### config.mk
export PLATFORM = asap7
export DESIGN_NAME = ula_multiciclo
export DESIGN_NICKNAME = d
export VERILOG_FILES = /design/src/rtl/ula_multiciclo.sv
export SDC_FILE = /design/constraint.sdc
export NUM_CORES = 2
export LEC_CHECK = 0
export ABC_AREA = 0
export BUFFER_PORTS_ARGS = -buffer_cell BUFx2_ASAP7_75t_R
export CORE_MARGIN = 3
export CORE_UTILIZATION = 46
export CORNER = WC
export DETAILED_ROUTE_END_ITERATION = 8
export PLACE_DENSITY = 0.66
export SYNTH_ARGS = -nofsm -noshare
export SYNTH_HDL_FRONTEND = slang
export SYNTH_SLANG_ARGS = --single-unit
export TNS_END_PERCENT = 50
### constraint.sdc
# times in ps, capacitances in fF
create_clock -name clock -period 3500 [get_ports clock]
set_clock_uncertainty 20 [all_clocks]
set_input_delay 700 -clock clock [delete_from_list [all_inputs] [get_ports clock]]
set_output_delay 700 -clock clock [all_outputs]
set_load 10 [all_outputs]
### src/rtl/ula_multiciclo.sv
// EX-stage ALU: combinational single-cycle ops plus an iterative multiply/divide unit with HI/LO.
// Define ULA_OVERFLOW_EN to add the signed ADD/SUB overflow output.
module ula_multiciclo #(
  parameter  int WIDTH = 32,
  localparam int SHW   = $clog2(WIDTH)
) (
  input  logic             clock,
  input  logic             reset,
  input  logic [WIDTH-1:0] in1,
  input  logic [WIDTH-1:0] in2,
  input  logic [4:0]       OP,
  input  logic [SHW-1:0]   shamt,
  input  logic             start,
  output logic [WIDTH-1:0] result,
  output logic             zero_flag,
  output logic             busy,
  output logic             done,
  output logic [WIDTH-1:0] hi,
  output logic [WIDTH-1:0] lo
`ifdef ULA_OVERFLOW_EN
  ,
  output logic             overflow
`endif
);

  typedef enum logic [1:0] {IDLE, RUN, FIN} state_t;

  state_t           state, state_nx;
  logic [SHW-1:0]   cnt;
  logic [WIDTH:0]   acc;
  logic [WIDTH-1:0] q, b_mag, dvd;
  logic             is_div, neg_q, neg_r, div0;

  logic [WIDTH-1:0] sum_w, diff_w;
  assign sum_w  = in1 + in2;
  assign diff_w = in1 - in2;

  // ---------------- single-cycle ops ----------------
  always_comb begin
    result = '0;
    case (OP)
      5'b00000: result = in1 & in2;
      5'b00001: result = in1 | in2;
      5'b00010: result = sum_w;
      5'b00011: result = in1 << in2[SHW-1:0];
      5'b00100: result = in1 >> in2[SHW-1:0];
      5'b00101: result = WIDTH'($signed(in1) >>> in2[SHW-1:0]);
      5'b00110: result = diff_w;
      5'b00111: result = WIDTH'($signed(in1) < $signed(in2));
      5'b01000: result = diff_w;
      5'b01001: result = in1 << shamt;
      5'b01010: result = in1 >> shamt;
      5'b01011: result = in1 ^ in2;
      5'b01100: result = ~(in1 | in2);
      5'b01101: result = WIDTH'($signed(in1) >>> shamt);
      5'b01111: result = WIDTH'(in1 < in2);
      5'b10100: result = hi;
      5'b10101: result = lo;
      default:  result = '0;
    endcase
  end

  // BNE-SUB inverts the sense so the branch is taken on inequality
  assign zero_flag = (OP == 5'b01000) ? (result != '0) : (result == '0);

`ifdef ULA_OVERFLOW_EN
  always_comb begin
    overflow = 1'b0;
    if (OP == 5'b00010)
      overflow = (in1[WIDTH-1] == in2[WIDTH-1]) && (sum_w[WIDTH-1] != in1[WIDTH-1]);
    else if (OP == 5'b00110)
      overflow = (in1[WIDTH-1] != in2[WIDTH-1]) && (diff_w[WIDTH-1] != in1[WIDTH-1]);
  end
`endif

  // ---------------- multi-cycle unit ----------------
  logic             accept, last;
  logic             sgn, a_neg, b_neg;
  logic [WIDTH-1:0] a_mag_in, b_mag_in;

  assign accept   = (state == IDLE) && start && (OP[4:2] == 3'b100);
  assign last     = (state == RUN) && (cnt == SHW'(WIDTH-1));
  assign sgn      = ~OP[0];
  assign a_neg    = sgn & in1[WIDTH-1];
  assign b_neg    = sgn & in2[WIDTH-1];
  assign a_mag_in = a_neg ? -in1 : in1;
  assign b_mag_in = b_neg ? -in2 : in2;

  logic [WIDTH:0]   mul_sum, div_sh, div_diff, acc_n;
  logic [WIDTH-1:0] q_n;

  // one iteration: shift-add for multiply, restoring shift-subtract for divide
  always_comb begin
    mul_sum  = acc + {1'b0, (q[0] ? b_mag : '0)};
    div_sh   = {acc[WIDTH-1:0], q[WIDTH-1]};
    div_diff = div_sh - {1'b0, b_mag};
    acc_n    = {1'b0, mul_sum[WIDTH:1]};
    q_n      = {mul_sum[0], q[WIDTH-1:1]};
    if (is_div) begin
      if (div_sh >= {1'b0, b_mag}) begin
        acc_n = div_diff;
        q_n   = {q[WIDTH-2:0], 1'b1};
      end else begin
        acc_n = div_sh;
        q_n   = {q[WIDTH-2:0], 1'b0};
      end
    end
  end

  logic [2*WIDTH-1:0] prod, prod_s;
  logic [WIDTH-1:0]   quot, rem, hi_fin, lo_fin;

  // sign correction applied to the result of the final iteration
  always_comb begin
    prod   = {acc_n[WIDTH-1:0], q_n};
    prod_s = neg_q ? -prod : prod;
    quot   = neg_q ? -q_n : q_n;
    rem    = neg_r ? -acc_n[WIDTH-1:0] : acc_n[WIDTH-1:0];
    hi_fin = prod_s[2*WIDTH-1:WIDTH];
    lo_fin = prod_s[WIDTH-1:0];
    if (is_div) begin
      hi_fin = div0 ? dvd : rem;
      lo_fin = div0 ? '1  : quot;
    end
  end

  always_comb begin
    state_nx = state;
    busy     = 1'b0;
    done     = 1'b0;
    case (state)
      IDLE: if (accept) state_nx = RUN;
      RUN: begin
        busy = 1'b1;
        if (last) state_nx = FIN;
      end
      FIN: begin
        done     = 1'b1;
        state_nx = IDLE;
      end
      default: state_nx = IDLE;
    endcase
  end

  always_ff @(posedge clock) begin
    if (reset) state <= IDLE;
    else       state <= state_nx;
  end

  always_ff @(posedge clock) begin
    if (reset) begin
      hi     <= '0;
      lo     <= '0;
      cnt    <= '0;
      acc    <= '0;
      q      <= '0;
      b_mag  <= '0;
      dvd    <= '0;
      is_div <= 1'b0;
      neg_q  <= 1'b0;
      neg_r  <= 1'b0;
      div0   <= 1'b0;
    end else if (accept) begin
      cnt    <= '0;
      acc    <= '0;
      q      <= a_mag_in;
      b_mag  <= b_mag_in;
      dvd    <= in1;
      is_div <= OP[1];
      neg_q  <= a_neg ^ b_neg;
      neg_r  <= a_neg;
      div0   <= (in2 == '0);
    end else if (state == RUN) begin
      cnt <= cnt + SHW'(1);
      acc <= acc_n;
      q   <= q_n;
      if (last) begin
        hi <= hi_fin;
        lo <= lo_fin;
      end
    end
  end

endmodule

==> metrics <==
GRT Total Usage 0.144; pins over their slew limit 0; slew margin rel. 0.138; root buf cell BUFx8; Cells after Synth 4,727; postcts setup bufs 0; Routability Congestion 0.708; RR Startpoint b_mag[0]; Longest Clk Path Bufs 3; Core Util, Final 0.460; grt ovf 0; top cell type by total area after synthesis DFFHQNx1; CTS resizes 0; Die Area 1580 sq um; Worst-Skew Late Latency 122 ps; die outline height approximately 40 microns; via/cell ratio between 10 and 15; remaining design rule violation count 0; worst path required time between 2000 and 3000 ps; reg2reg setup slack 2136 ps; Worst Path Max Fanout 40; Iter 0 DRT Violations about 1,800; worst min path class reg2reg; Static Leakage 6580 nW; outcome finished clean; Max-cap violations 0; DRT antenna net count 0; M4 WL post-DR 4110 microns; CTS buffer count 14; vias in the first global route approximately 40,000; Core Region around 1100 sq um; Synth top area share 0.113; quantity of I/O buffers inserted on ports between 150 and 200; synth warn 1; post-synthesis sequential area ratio 0.113; synthesis-to-layout area growth -1.04%; setup tns final 0 ps; Max VDD drop just over 0.3 mV; H-tree lvl count 1; clock sinks 204; largest net degree at the start of global routing 70; Worst setup startpoint OP[2]; CTS clock-pin slew for the worst setup and hold paths approximately 24 ps; ys flop type DFFHQNx1; Critical Path AT slightly above 2000 ps; DRT Pass-1 Iters 6; Die X 39.8 microns; num rows 124; DR vias between 50,000 and 60,000; Hold Crit Start hi[14]; Final nets 4,537; RSZ-0062 raised after global routing false; antenna cells 0; #FFs+latches synth ~200; CTS tree done; final hold violations 0; global-route wire length before repair 27,600 microns; wl on M2 approximately 6300 microns; pwr/cell area approximately 480 nW/um^2; count leader, synth BUFx2; Cell Area, Synth about 520 sq um; Wirelength per Cell 4.27 microns; Synth Net Count approximately 4,800; final worst-path cycle share 0.791; slew at the pin closest to its max-slew limit between 200 and 300 ps; Initial Utilization 0.465; Async S/R FF share, synth 0; fraction of layout cells with a size suffix above 1 0.405; CP Capture Type output port; hold buffers post-CTS 0; most frequent cells after synthesis BUFx2 (519), AO21x1 (416), AND2x2 (367), INVx1 (335), OA211x2 (288); Highest Clock Rate between 0.3 and 0.4 GHz; startpoint types input pin; hpwl dp about 16,000 microns; ranking of synthesized cells by area DFFHQNx1 (11%), XNOR2x2 (8.0%), BUFx2 (7.2%); crit path time final between 2000 and 3000 ps; WL final ~20,000 microns; syn_area_per_cell between 0.1 and 0.15 sq um; I/O pins roughly 180; WL M3 approximately 8900 microns; Setup CP Type in2out; library cells used by synthesis 42; Setup Viol. Count Final 0
==> power by group <==
group          switching [W]  internal, W
sequential        0.00000296    0.0000566
clock              0.0000223    0.0000237
combinational      0.0000761    0.0000592
==> state kept, by name, indices dropped and copies added, names as in the netlist <==
register  cells
hi           32
div0          1
state         2
neg_q         1
b_mag        32
cnt           5
lo           32
q            32
acc          33
dvd          32
neg_r         1
is_div        1
==> path summary, 6_finish.rpt <==
check / end / depth (start not counted)
worst max-delay path: zero_flag / 19
worst min register to register: hi[14] / 1
worst min-delay path: hi[14] / 1
worst max register to register: hi[24] / 19
==> stage by stage <==
step | cells | hold slack [ps] | power (W) | worst slack [ps] | cell area [sq um]
3_3_place_gp | 4752 | 56.5 | 0.000199 | 774 | 513
6_report | 4776 | 59.0 | 0.000247 | 731 | 519
4_1_cts | 4776 | 58.2 | 0.000243 | 769 | 519
3_5_place_dp | 4752 | 56.7 | 0.000199 | 768 | 513
5_1_grt | 4776 | 61.7 | 0.000251 | 714 | 519
2_1_floorplan | 4727 | 54.1 | 0.000180 | 1125 | 524
==> cells in the final DEF, fill, tap and decap left out, drive strengths merged, types with 65 or more instances in the layout <==
| master | netlist | layout |
|---|---|---|
| OR4 | 73 | 73 |
| AO21 | 416 | 416 |
| AND2 | 367 | 367 |
| AO221 | 173 | 173 |
| AND4 | 123 | 123 |
| INV | 335 | 339 |
| OR2 | 112 | 112 |
| OA21 | 232 | 232 |
| AO22 | 65 | 65 |
| OR3 | 199 | 199 |
| AND3 | 236 | 236 |
| BUF | 526 | 258 |
| AOI21 | 81 | 81 |
| NAND2 | 247 | 247 |
| AO32 | 67 | 67 |
| OA211 | 288 | 288 |
| DFFHQN | 204 | 204 |
| NOR2 | 144 | 144 |
| XNOR2 | 262 | 262 |
| MAJ | 78 | 78 |
| OAI21 | 76 | 76 |
==> final cells by class <==
type | count | area (sq um)
Fill cell | 6059 | 609
Multi-Input combinational cell | 3662 | 412
Sequential cell | 204 | 59.6
Timing Repair Buffer | 240 | 17.8
Inverter | 335 | 14.8
Tap cell | 311 | 9.07
Clock buffer | 18 | 4.86
Clock inverter | 6 | 1.04
==> routing by layer <==
layer	vias up	global-route usage	part of all wire
M5	65	0.0399	0.048
M2	27000	0.317	0.31
M6	12	0.00194	0.0031
M4	697	0.0810	0.20
M3	5807	0.266	0.43
M1	16800	-	-
M7	-	0.00260	0.0020
==> kinds of logic after synthesis <==
group,Yosys count,share of synthesized area
AO/OA/AOI/OAI,1678,0.389
XOR/XNOR,325,0.0994
adder cells (fa/ha/maj),81,0.0207
buffers and inverters,861,0.101
flip-flops,204,0.113
AND/OR/NAND/NOR,1578,0.276
==> worst max-delay path: stages <==
cell and delay [ps]:
BUFx2 85, INVx1 119, OR5x1 86, BUFx2 94, AOI22x1 42, BUFx2 109, AND3x1 137, AO22x1 73
NOR2x1 27, AO33x2 63, OR5x1 78, AOI21x1 26, AND4x1 53, AND4x1 46, AND5x1 61, AND5x1 62
AND4x1 49, XNOR2x2 55, BUFx2 55
Note: power is estimated with default switching activity, not from simulation.
